==> config.mk <==
export PLATFORM = ihp-sg13g2
export DESIGN_NAME = instr_decode_stage
export DESIGN_NICKNAME = d
export VERILOG_FILES = /design/src/rtl/instr_decode_stage.sv
export SDC_FILE = /design/constraint.sdc
export NUM_CORES = 1
export LEC_CHECK = 0
export BUFFER_PORTS_ARGS = -buffer_cell sg13g2_buf_4
export CORE_MARGIN = 20
export CORE_UTILIZATION = 53
export CTS_CLUSTER_SIZE = 6
export DETAILED_ROUTE_END_ITERATION = 12
export PLACE_DENSITY = 0.81
export SLEW_MARGIN = 10
export SYNTH_ARGS = -nofsm -noshare
export SYNTH_HDL_FRONTEND = slang
export SYNTH_SLANG_ARGS = --single-unit
export TNS_END_PERCENT = 50
==> constraint.sdc <==
create_clock -name clk -period 2.15 [get_ports clk]
set_clock_uncertainty 0.1 [all_clocks]
set_input_delay 0.43 -clock clk [delete_from_list [all_inputs] [get_ports clk]]
set_output_delay 0.43 -clock clk [all_outputs]
set_load 0.02 [all_outputs]
==> src/rtl/instr_decode_stage.sv <==
// Decode stage between fetch and execute: splits a 16-bit instruction into a registered
// control bundle, holds a one-cycle load-use interlock, honours branch flush and counts interlock stalls.
module instr_decode_stage #(
  parameter int INSTR_W = 16,
  parameter int RADDR_W = 2,
  parameter int CNT_W   = 16
) (
  input  logic               clk,
  input  logic               rst_n,
  input  logic               in_valid,
  input  logic [INSTR_W-1:0] in_instr,
  output logic               in_ready,
  input  logic               flush,
  output logic               out_valid,
  input  logic               out_ready,
  output logic [3:0]         out_opcode,
  output logic [RADDR_W-1:0] out_rd,
  output logic [RADDR_W-1:0] out_rs1,
  output logic [RADDR_W-1:0] out_rs2,
  output logic [7:0]         out_imm,
  output logic               out_use_imm,
  output logic               out_reg_we,
  output logic               out_mem_re,
  output logic               out_mem_we,
  output logic               out_flags_we,
  output logic               out_is_branch,
  output logic               out_rs1_used,
  output logic               out_rs2_used,
  output logic [CNT_W-1:0]   stall_cnt
);

  localparam logic [3:0] OP_LDUR = 4'hA;

  logic [3:0]         op;
  logic [RADDR_W-1:0] rd_f, rn_f, rm_f;
  logic [7:0]         imm8, shamt_imm;

  assign op        = in_instr[15:12];
  assign rd_f      = RADDR_W'(in_instr[11:10]);
  assign rn_f      = RADDR_W'(in_instr[9:8]);
  assign rm_f      = RADDR_W'(in_instr[7:6]);
  assign imm8      = in_instr[7:0];
  assign shamt_imm = {5'b0, in_instr[2:0]};

  logic [RADDR_W-1:0] d_rd, d_rs1, d_rs2;
  logic [7:0]         d_imm;
  logic d_use_imm, d_reg_we, d_mem_re, d_mem_we, d_flags_we, d_is_branch, d_rs1_used, d_rs2_used;

  always_comb begin
    d_rd        = '0;
    d_rs1       = '0;
    d_rs2       = '0;
    d_imm       = '0;
    d_use_imm   = 1'b0;
    d_reg_we    = 1'b0;
    d_mem_re    = 1'b0;
    d_mem_we    = 1'b0;
    d_flags_we  = 1'b0;
    d_is_branch = 1'b0;
    d_rs1_used  = 1'b0;
    d_rs2_used  = 1'b0;
    case (op)
      4'h0, 4'h2, 4'h4, 4'h5, 4'h6: begin
        d_rd = rd_f; d_rs1 = rn_f; d_rs2 = rm_f;
        d_rs1_used = 1'b1; d_rs2_used = 1'b1; d_reg_we = 1'b1;
      end
      4'h1, 4'h3: begin
        d_rd = rd_f; d_rs1 = rn_f; d_imm = imm8;
        d_rs1_used = 1'b1; d_use_imm = 1'b1; d_reg_we = 1'b1;
      end
      4'h7, 4'hF: begin
        d_rd = rd_f; d_rs1 = rn_f;
        d_rs1_used = 1'b1; d_reg_we = 1'b1;
      end
      4'h8, 4'h9: begin
        d_rd = rd_f; d_rs1 = rn_f; d_imm = shamt_imm;
        d_rs1_used = 1'b1; d_use_imm = 1'b1; d_reg_we = 1'b1;
      end
      4'hA: begin
        d_rd = rd_f; d_rs1 = rn_f; d_imm = imm8;
        d_rs1_used = 1'b1; d_use_imm = 1'b1; d_mem_re = 1'b1; d_reg_we = 1'b1;
      end
      // Stores take their data register from the rd field.
      4'hB: begin
        d_rs1 = rn_f; d_rs2 = rd_f; d_imm = imm8;
        d_rs1_used = 1'b1; d_rs2_used = 1'b1; d_use_imm = 1'b1; d_mem_we = 1'b1;
      end
      4'hC: begin
        d_rs1 = rn_f; d_rs2 = rm_f;
        d_rs1_used = 1'b1; d_rs2_used = 1'b1; d_flags_we = 1'b1;
      end
      4'hD: begin
        d_imm = imm8; d_is_branch = 1'b1;
      end
      default: begin
        d_rd = rd_f; d_imm = imm8;
        d_use_imm = 1'b1; d_reg_we = 1'b1;
      end
    endcase
  end

  logic hazard, accept, fire, stall_inc;

  assign hazard = in_valid && out_valid && (out_opcode == OP_LDUR) &&
                  ((d_rs1_used && (d_rs1 == out_rd)) || (d_rs2_used && (d_rs2 == out_rd)));
  assign in_ready  = rst_n && !flush && !hazard && (!out_valid || out_ready);
  assign accept    = in_valid && in_ready;
  assign fire      = out_valid && out_ready;
  assign stall_inc = hazard && (!out_valid || out_ready);

  always_ff @(posedge clk or negedge rst_n) begin
    if (!rst_n) begin
      out_valid     <= 1'b0;
      out_opcode    <= '0;
      out_rd        <= '0;
      out_rs1       <= '0;
      out_rs2       <= '0;
      out_imm       <= '0;
      out_use_imm   <= 1'b0;
      out_reg_we    <= 1'b0;
      out_mem_re    <= 1'b0;
      out_mem_we    <= 1'b0;
      out_flags_we  <= 1'b0;
      out_is_branch <= 1'b0;
      out_rs1_used  <= 1'b0;
      out_rs2_used  <= 1'b0;
    end else if (flush) begin
      out_valid <= 1'b0;
    end else if (accept) begin
      out_valid     <= 1'b1;
      out_opcode    <= op;
      out_rd        <= d_rd;
      out_rs1       <= d_rs1;
      out_rs2       <= d_rs2;
      out_imm       <= d_imm;
      out_use_imm   <= d_use_imm;
      out_reg_we    <= d_reg_we;
      out_mem_re    <= d_mem_re;
      out_mem_we    <= d_mem_we;
      out_flags_we  <= d_flags_we;
      out_is_branch <= d_is_branch;
      out_rs1_used  <= d_rs1_used;
      out_rs2_used  <= d_rs2_used;
    end else if (fire) begin
      out_valid <= 1'b0;
    end
  end

  // Only interlock stalls count; a hazard masked by backpressure is not an interlock cycle.
  always_ff @(posedge clk or negedge rst_n) begin
    if (!rst_n) begin
      stall_cnt <= '0;
    end else if (stall_inc && (stall_cnt != '1)) begin
      stall_cnt <= stall_cnt + 1'b1;
    end
  end

endmodule
==> results.json, run 1 <==
{
  "fp.coreArea_mm2": 0.00730,
  "via_per_inst": 5.78,
  "powerDensity_mw_per_mm2": 358,
  "cts_setup_buffers": 0,
  "final_cell_mix": "buf_4, dfrbpq_1, mux2_1",
  "yosys-top-cells-area": "dfrbpq_1, mux2_1, xnor2_1",
  "die-area_mm2": 0.0165,
  "routed_wl_um": 8020,
  "utilization": 0.719,
  "min_path_type": "reg -> reg",
  "crit_slowest_cell": "o21ai_1",
  "globalplace.congestion": 0.531,
  "htreeDepth": 3,
  "synth_top_cell_by_area": "dfrbpq_1",
  "drt-initial-drc-count": 104,
  "cts_buffer_depth": 2,
  "dieHeight_um": 128,
  "endpoint_kind": "primary output",
  "grt_pass1_vias": 1912,
  "max_slew_margin": 0.898,
  "hold_viol": 0,
  "reg2regPathDepth": 8,
  "tns_ns": 0,
  "cellLeakagePower_uw": 0.168,
  "required_ns": 1.62,
  "grt_pass1_wl_um": 12300,
  "grt_setup_unrepaired": "false",
  "portBuffers": 64,
  "nWellTaps": 0,
  "ir_drop_v": 0.00287,
  "dp_hpwl_um": 6490,
  "yosys_warnings": 1,
  "drc_errors": 0,
  "cts_buffers": 9,
  "cts_tree": "done",
  "cp_top_family": "compound AO/OA/AOI/OAI gates",
  "ys_ff_latch": 43,
  "hold_end": "stall_cnt[6]$_DFFE_PN0P_",
  "final_common_cell": "buf_4",
  "outcome": "finished, final reports clean",
  "ctsRootBufferMaster": "buf_4",
  "r2r_slack_ns": 0.38,
  "dr_wl_metal3_um": 3480,
  "clkTransAtPathRegs_ns": 0.04,
  "postRouteAntennaNets": 0,
  "synthCells": 213,
  "hold_buffers": 0,
  "cp.arrival_ns": 1.51,
  "syn_area_mm2": 0.00413,
  "syn-num-nets": 234,
  "drive_gt1_frac": 0.284,
  "max_freq_mhz": 491,
  "rr_startpoint": "stall_cnt[0]$_DFFE_PN0P_",
  "synthDistinctLibCells": 35,
  "clkLatencyLatePin_ns": 0.22,
  "wl_per_cell_um": 26.2,
  "path_buf_inv": 3,
  "metal2Wirelength_um": 4340,
  "critPathKind": "in -> out",
  "dr.pass1.iters": 4,
  "fin_nets": 324,
  "io_pins": 65,
  "cp_max_fo": 8,
  "fanout_violations": 0,
  "tightest_slew_ns": 0.256,
  "final-max-slew-violation-count": 0,
  "rows": 22,
  "worst_path_largest_cell_delay_ns": 0.16,
  "r2r-end": "stall_cnt[2]$_DFFE_PN0P_",
  "cp_cell_sequence": "buf_4 -> nand2b_2 -> buf_2 -> a21o_1 -> a21o_1 -> mux2_1 -> o21ai_1 -> a21oi_1 -> buf_4",
  "start_util": 0.566,
  "cts.sinks": 43,
  "grt_usage": 0.0688,
  "ys.flop_type": "dfrbpq_1",
  "finalSetupViolCount": 0,
  "overflow": 0,
  "seq_area_frac_synth": 0.510,
  "cap_viol_max_count": 0,
  "syn_area_per_cell_um2": 19.4,
  "period_minus_slack_ns": 2.04,
  "wl_metal4_um": 200,
  "synth_top_area_share": 0.510,
  "antenna_found_initial": 0,
  "area_growth_pct": 27.2,
  "postCtsResizedCells": 0,
  "hold_depth": 1,
  "cp-start-kind": "input pin",
  "grt_max_degree": 9,
  "worstHoldStart": "stall_cnt[6]$_DFFE_PN0P_",
  "period_share": 0.948,
  "vias": 1768,
  "dieWidth_um": 128,
  "num_antenna_cells": 0
}
[routing by layer]
metal	GRT usage	vias to the layer above	share of wire
Metal5	0	-	0
Metal4	0.00203	0	0.025
Metal3	0.106	45	0.43
Metal2	0.176	776	0.54
Metal1	-	947	-
[cell type report]
type,instances,area [um^2]
sequential,43,2110
fill,332,2050
multi-input combinational,145,1730
timing repair buffer,87,1160
clock buffer,9,131
inverter,17,94.3
clock inverter,5,27.2
[how the worst max path moves through the flow]
stage	cells past startpoint	startpoint	slack, ns	endpoint
after floorplan	7	in_instr[14]	0.21	in_ready
after global placement	8	in_instr[13]	0.13	in_ready
after detailed placement	8	in_instr[13]	0.09	in_ready
after CTS	8	in_instr[13]	0.08	in_ready
after global routing	8	in_instr[13]	0.02	in_ready
final	9	in_instr[13]	0.11	in_ready
[cell usage after synthesis, types with 5 or more instances]
cell type / number
inv_1: 16
nor2_1: 9
dfrbpq_1: 43
nand2_1: 11
nor3_1: 8
mux2_1: 29
xor2_1: 5
xnor2_1: 12
a21oi_1: 5
o21ai_1: 7
nand4_1: 5
and2_1: 9
nand3_1: 9
nor2b_1: 8
[through the flow]
step,cells,hold WS [ns],setup WS (ns),power [uW],instance area [um^2]
3_3_place_gp,288,0.185,0.127,1550,5070
3_5_place_dp,288,0.192,0.0851,1560,5070
6_report,306,0.201,0.113,1880,5250
4_1_cts,302,0.204,0.0777,1890,5220
5_1_grt,306,0.220,0.0197,1950,5250
2_1_floorplan,213,0.226,0.207,1390,4130
[kinds of logic (layout without fill, tap and decap cells)]
kind of cell              count (synthesis)  count (layout)  synth area share
AOI/OAI and AO/OA                        21              21            0.0544
muxes                                    29              29             0.127
buffers and inverters                    25             118            0.0711
and+or+nand+nor                          78              78             0.177
DFF                                      43              43             0.510
xor gates and xnor gates                 17              17            0.0597
[report_power, final]
group | switching, uW | internal [uW]
sequential | 43.6 | 1170
clock | 172 | 161
combinational | 151 | 183
total | 367 | 1510
[registers in the layout, indices dropped and copies added, names as in the netlist]
signal	cells
out_is_branch	1
out_imm	8
out_mem_we	1
out_opcode	4
out_rs2	2
out_mem_re	1
stall_cnt	16
out_flags_we	1
out_use_imm	1
out_reg_we	1
out_valid	1
out_rs1_used	1
out_rd	2
out_rs2_used	1
out_rs1	2
Power figures use the tool's default switching activity.
==> run 2: changes to the inputs <==
Settings changed: ABC_AREA set to 1.
==> run 2 against run 1 <==
Critical path depth rose by 5. Flip-flop and latch count did not move. Global-route usage is 0.48 points higher. Maximum frequency rose by 2.9%. Largest cell class unchanged. Core utilization about the same. Setup slack gained 0.058 ns. Register-to-register slack got worse by 0.10 ns. Sequential share of layout area is 0.69 points higher. Final cell count grew 14%. Critical path type unchanged. Die area is 2.4% lower.
==> results.json, run 2 <==
{
  "postCtsResizedCells": 0,
  "outcome": "finished, final reports clean",
  "grt_usage": 0.0735,
  "yosys-top-cells-area": "dfrbpq_1, nand2_1, nand2_2",
  "synthDistinctLibCells": 24,
  "pre_cts_ws_ns": 0.0857,
  "ys.flop_type": "dfrbpq_1",
  "path_buf_inv": 4,
  "final_cells": 349,
  "cts_buffers": 9,
  "endpoint_kind": "primary output",
  "dp_hpwl_um": 6590,
  "regMostFlops": "stall_cnt",
  "worst_path_largest_cell_delay_ns": 0.09,
  "r2r_slack_ns": 0.28,
  "grt_max_degree": 9,
  "syn_area_per_cell_um2": 15.5,
  "ys_ff_latch": 43,
  "via_per_inst": 5.41,
  "powerDensity_mw_per_mm2": 352,
  "final_cell_mix": "buf_4, nand2_1, dfrbpq_1",
  "fill_cells": 352,
  "antenna_found_initial": 0,
  "hold_end": "out_use_imm$_DFFE_PN0P_",
  "ir_drop_v": 0.00295,
  "drive_gt1_frac": 0.289,
  "dr.pass1.iters": 4,
  "io_pins": 65,
  "synth_top_area_share": 0.528,
  "max_slew_margin": 0.877,
  "syn-num-nets": 278,
  "drt-initial-drc-count": 62,
  "cts_setup_buffers": 0,
  "syn_area_mm2": 0.00399,
  "layout_setup_ws_ns": 0.170,
  "total_power_uw": 1820,
  "grt_setup_unrepaired": "false",
  "start_util": 0.555,
  "period_share": 0.921,
  "grt_pass1_wl_um": 12700,
  "final-max-slew-violation-count": 0,
  "seq_area_frac_synth": 0.528,
  "finalSetupViolCount": 0,
  "fin_nets": 367,
  "cp_top_family": "simple AND/OR/NAND/NOR gates",
  "hold_depth": 2,
  "cellLeakagePower_uw": 0.160,
  "rows": 22,
  "reg_top3": "stall_cnt x16, out_imm x8, out_opcode x4",
  "cts_buffer_depth": 2,
  "ys_top_cells_by_count": "nand2_1, dfrbpq_1, o21ai_1, nand2_2, nand3_1",
  "dieHeight_um": 127,
  "clkTransAtPathRegs_ns": 0.04,
  "routed_wl_um": 8060,
  "rr_startpoint": "stall_cnt[0]$_DFFE_PN0P_",
  "synth_top_cell_by_area": "dfrbpq_1",
  "globalplace.congestion": 0.517,
  "ctsRootBufferMaster": "buf_4",
  "grt_pass1_vias": 1951,
  "wl_metal4_um": 216,
  "whs_ns": 0.198,
  "synth_most_common_cell": "nand2_1",
  "dieWidth_um": 127,
  "reg2regPathDepth": 11,
  "tightest_slew_ns": 0.309,
  "period_minus_slack_ns": 1.98,
  "dr_wl_metal3_um": 3380,
  "hold_viol": 0,
  "portBuffers": 64,
  "cap_viol_max_count": 0,
  "r2r-end": "stall_cnt[0]$_DFFE_PN0P_",
  "drc_errors": 0,
  "fp.coreArea_mm2": 0.00719,
  "dpl.cell_count": 335,
  "area_growth_pct": 29.5,
  "critPathKind": "in -> out",
  "synthCells": 257,
  "num_antenna_cells": 0,
  "yosys_warnings": 1,
  "fanout_violations": 0,
  "overflow": 0,
  "cp.arrival_ns": 1.45,
  "cts_tree": "done",
  "cpMostUsedCell": "nand2_1",
  "max_freq_mhz": 505,
  "crit_slowest_cell": "nand2_1",
  "cp_max_fo": 4,
  "die-area_mm2": 0.0161,
  "cts.sinks": 43,
  "required_ns": 1.62,
  "metal2Wirelength_um": 4460,
  "cp-start-kind": "input pin",
  "vias": 1888,
  "largest_reg_flops": 16,
  "wl_per_cell_um": 23.1,
  "htreeDepth": 3,
  "min_path_type": "reg -> reg",
  "worstHoldStart": "out_use_imm$_DFFE_PN0P_",
  "clkLatencyLatePin_ns": 0.23,
  "final_common_cell": "buf_4",
  "postRouteAntennaNets": 0,
  "nWellTaps": 0,
  "tns_ns": 0,
  "cp_cell_sequence": "buf_4 -> inv_1 -> nand2_1 -> o21ai_1 -> nand2_1 -> inv_1 -> nand2_1 -> nand2_1 -> xnor2_1 -> nand2_1 -> nand2_1 -> nand2_1 -> and2_1 -> buf_4",
  "hold_buffers": 0
}
==> run 2: cell types whose count changed in the layout (fill, tap and decap cells not counted), moves of 5 or more <==
cell	change
nand3_1	+11
mux2_1	-29
buf_1	+5
o21ai_1	+17
nand2_1	+52
nand2_2	+22
and2_1	-7
xnor2_1	-5
==> run 2: per-layer routing <==
layer,share of wire,GRT usage
Metal2,0.55,0.199
Metal4,0.027,0
Metal3,0.42,0.107
Metal5,0,0
==> run 2: power breakdown <==
group	switching [uW]	internal [uW]
Sequential	37.0	1180
Combinational	133	128
Clock	182	161
Total	351	1470
==> run 2: logic make-up (layout without fill, tap and decap cells) <==
family	Yosys count	count (layout)	share of synthesized area
flops	43	43	0.528
simple gates	142	142	0.307
xor+xnor	11	11	0.0400
buf+inv	30	122	0.0537
compound gates	31	31	0.0714
==> run 2: through the flow <==
step | instance area, um^2 | util
2_1_floorplan | 3990 | -
3_3_place_gp | 5010 | 0.697
5_1_grt | 5170 | 0.719
4_1_cts | 5170 | 0.719
3_5_place_dp | 5010 | 0.697
6_report | 5170 | 0.719
==> run 2: final cells by class <==
cell class / count / area (um^2) / share of cell area
inverter: 20 / 111 / 0.0214
timing repair buffer: 88 / 1120 / 0.217
clock inverter: 5 / 27.2 / 0.00527
clock buffer: 9 / 131 / 0.0253
multi-input combinational: 184 / 1670 / 0.323
sequential: 43 / 2110 / 0.408
==> run 2: how the worst max path moves through the flow <==
| stage | from | to | slack, ns | cells past startpoint |
|---|---|---|---|---|
| floorplan | in_instr[15] | out_mem_we$_DFFE_PN0P_ | 0.26 | 14 |
| global placement | in_instr[15] | out_use_imm$_DFFE_PN0P_ | 0.16 | 15 |
| detailed placement | in_instr[13] | out_is_branch$_DFFE_PN0P_ | 0.09 | 17 |
| CTS | in_instr[13] | in_ready | 0.17 | 14 |
| global route | in_instr[13] | in_ready | 0.05 | 14 |
| finish | in_instr[13] | in_ready | 0.17 | 14 |
==> run 2: worst reg2reg max path: cells and delay by family (launching register included) <==
| kind | cells | stage delay, ns |
|---|---|---|
| and+or+nand+nor | 9 | 1.14 |
| DFF | 1 | 0.25 |
| buffers and inverters | 2 | 0.28 |
==> run 3: changes to the inputs <==
Clock period 2.15 ns to 2 ns, I/O delays scaled along.
==> run 3 against run 2 <==
Global-route usage fell by 0.49 points. Sequential share of layout area fell by 0.38 points. Via count down 0.79%. Critical path depth fell by 2. Hold slack worse by 0.0031 ns. Combinational power rose by 7.7%. Critical path type unchanged.
==> results.json, run 3 (synthesized netlist as in run 2, its figures left out) <==
{
  "outcome": "finished, final reports clean",
  "fp.coreArea_mm2": 0.00719,
  "grt_usage": 0.0686,
  "cts.sinks": 43,
  "multi_input_area_mm2": 0.00167,
  "fill_cells": 335,
  "die-area_mm2": 0.0161,
  "regMostFlops": "stall_cnt",
  "pre_cts_ws_ns": 0.0514,
  "hold_depth": 2,
  "critPathKind": "in -> out",
  "min_path_type": "reg -> reg",
  "finalSetupViolCount": 0,
  "portBuffers": 64,
  "max_slew_margin": 0.912,
  "cts_buffer_depth": 2,
  "hold_end": "out_imm[2]$_DFFE_PN0P_",
  "drt-initial-drc-count": 86,
  "period_share": 0.944,
  "largest_reg_flops": 16,
  "dr_wl_metal3_um": 3300,
  "r2r-end": "stall_cnt[11]$_DFFE_PN0P_",
  "routed_wl_um": 7630,
  "nWellTaps": 0,
  "num_antenna_cells": 0,
  "cp-start-kind": "input pin",
  "dr.pass1.iters": 4,
  "drive_gt1_frac": 0.304,
  "grt_pass1_vias": 1951,
  "clkTransAtPathRegs_ns": 0.04,
  "reg_top3": "stall_cnt x16, out_imm x8, out_opcode x4",
  "grt_max_degree": 9,
  "final_common_cell": "buf_4",
  "area_growth_pct": 30.7,
  "wl_metal4_um": 139,
  "globalplace.congestion": 0.518,
  "regArea_mm2": 0.00211,
  "cellLeakagePower_uw": 0.162,
  "cts_tree": "done",
  "required_ns": 1.50,
  "max_freq_mhz": 530,
  "start_util": 0.555,
  "reg2regPathDepth": 11,
  "ctsRootBufferMaster": "buf_4",
  "fin_nets": 373,
  "period_minus_slack_ns": 1.89,
  "grt_setup_unrepaired": "false",
  "final-max-slew-violation-count": 0,
  "htreeDepth": 3,
  "antenna_found_initial": 0,
  "grt_pass1_wl_um": 12100,
  "metal2Wirelength_um": 4190,
  "dp_hpwl_um": 6300,
  "cts_buffers": 9,
  "dpl-instance-area_mm2": 0.00504,
  "powerDensity_mw_per_mm2": 374,
  "tns_ns": 0,
  "vias": 1873,
  "worstHoldStart": "out_imm[2]$_DFFE_PN0P_",
  "dieHeight_um": 127,
  "clkLatencyLatePin_ns": 0.22,
  "postRouteAntennaNets": 0,
  "final_cell_mix": "buf_4, nand2_1, dfrbpq_1",
  "dieWidth_um": 127,
  "hold_viol": 0,
  "tightest_slew_ns": 0.222,
  "r2r_slack_ns": 0.22,
  "cp.arrival_ns": 1.39,
  "fin_area_mm2": 0.00521,
  "io_pins": 65,
  "drc_errors": 0,
  "endpoint_kind": "primary output",
  "cp_max_fo": 6,
  "fanout_violations": 0,
  "rr_startpoint": "stall_cnt[0]$_DFFE_PN0P_",
  "overflow": 0,
  "wl_per_cell_um": 21.5,
  "via_per_inst": 5.28,
  "cap_viol_max_count": 0,
  "ir_drop_v": 0.00275,
  "rows": 22,
  "layout_setup_ws_ns": 0.113
}
==> run 3: worst max path at each step <==
stage | startpoint | to | slack (ns) | cells past startpoint
after global placement | in_instr[13] | stall_cnt[11]$_DFFE_PN0P_ | 0.1 | 17
after detailed placement | in_instr[13] | stall_cnt[11]$_DFFE_PN0P_ | 0.05 | 17
after CTS | in_instr[13] | in_ready | 0.09 | 14
final | in_instr[12] | in_ready | 0.11 | 12
after global routing | in_instr[12] | in_ready | 0.01 | 12
after floorplan | in_instr[15] | out_mem_we$_DFFE_PN0P_ | 0.14 | 14
==> run 3: critical path: stages <==
cell and delay [ns]:
buf_4 0.08, nand2_1 0.08, nor3_1 0.13, buf_2 0.13, nand2_1 0.05, nand2_1 0.06, xnor2_1 0.09, nand2_1 0.06
nand2_1 0.05, nand2_1 0.07, and2_1 0.09, buf_4 0.08
==> run 3: through the flow <==
| stage | power (uW) | hold WS [ns] | instances | util |
|---|---|---|---|---|
| floorplan | 1430 | 0.225 | 257 | - |
| global placement | 1600 | 0.183 | 340 | 0.702 |
| detailed placement | 1600 | 0.187 | 340 | 0.702 |
| CTS | 1970 | 0.200 | 354 | 0.724 |
| global route | 2030 | 0.206 | 355 | 0.726 |
| finish | 1950 | 0.195 | 355 | 0.726 |
==> run 3: layer usage <==
metal | global-route usage | vias up | part of all wire
Metal1 | - | 1054 | -
Metal2 | 0.174 | 787 | 0.55
Metal3 | 0.109 | 32 | 0.43
Metal4 | 0 | 0 | 0.018
Metal5 | 0 | - | 0
==> run 3: final cells by class <==
type                            instances  share of cell area
Sequential cell                        43               0.404
Multi-Input combinational cell        184               0.321
Timing Repair Buffer                   94               0.223
Clock buffer                            9              0.0251
Inverter                               20              0.0216
Clock inverter                          5             0.00522
==> run 3: where the power goes <==
part           total, uW  internal [uW]  switching (uW)
Clock                363            173             190
Combinational        281            140             142
Sequential          1300           1270            38.0
Total               1950           1580             370
==> run 3: repair_timing <==
item                                    in CTS  in global routing
setup buffers                                0                  1
resized for setup                            0                  3
endpoints found under the hold margin        0                  0
hold buffers                                 0                  0
endpoints found under the setup margin       0                  7
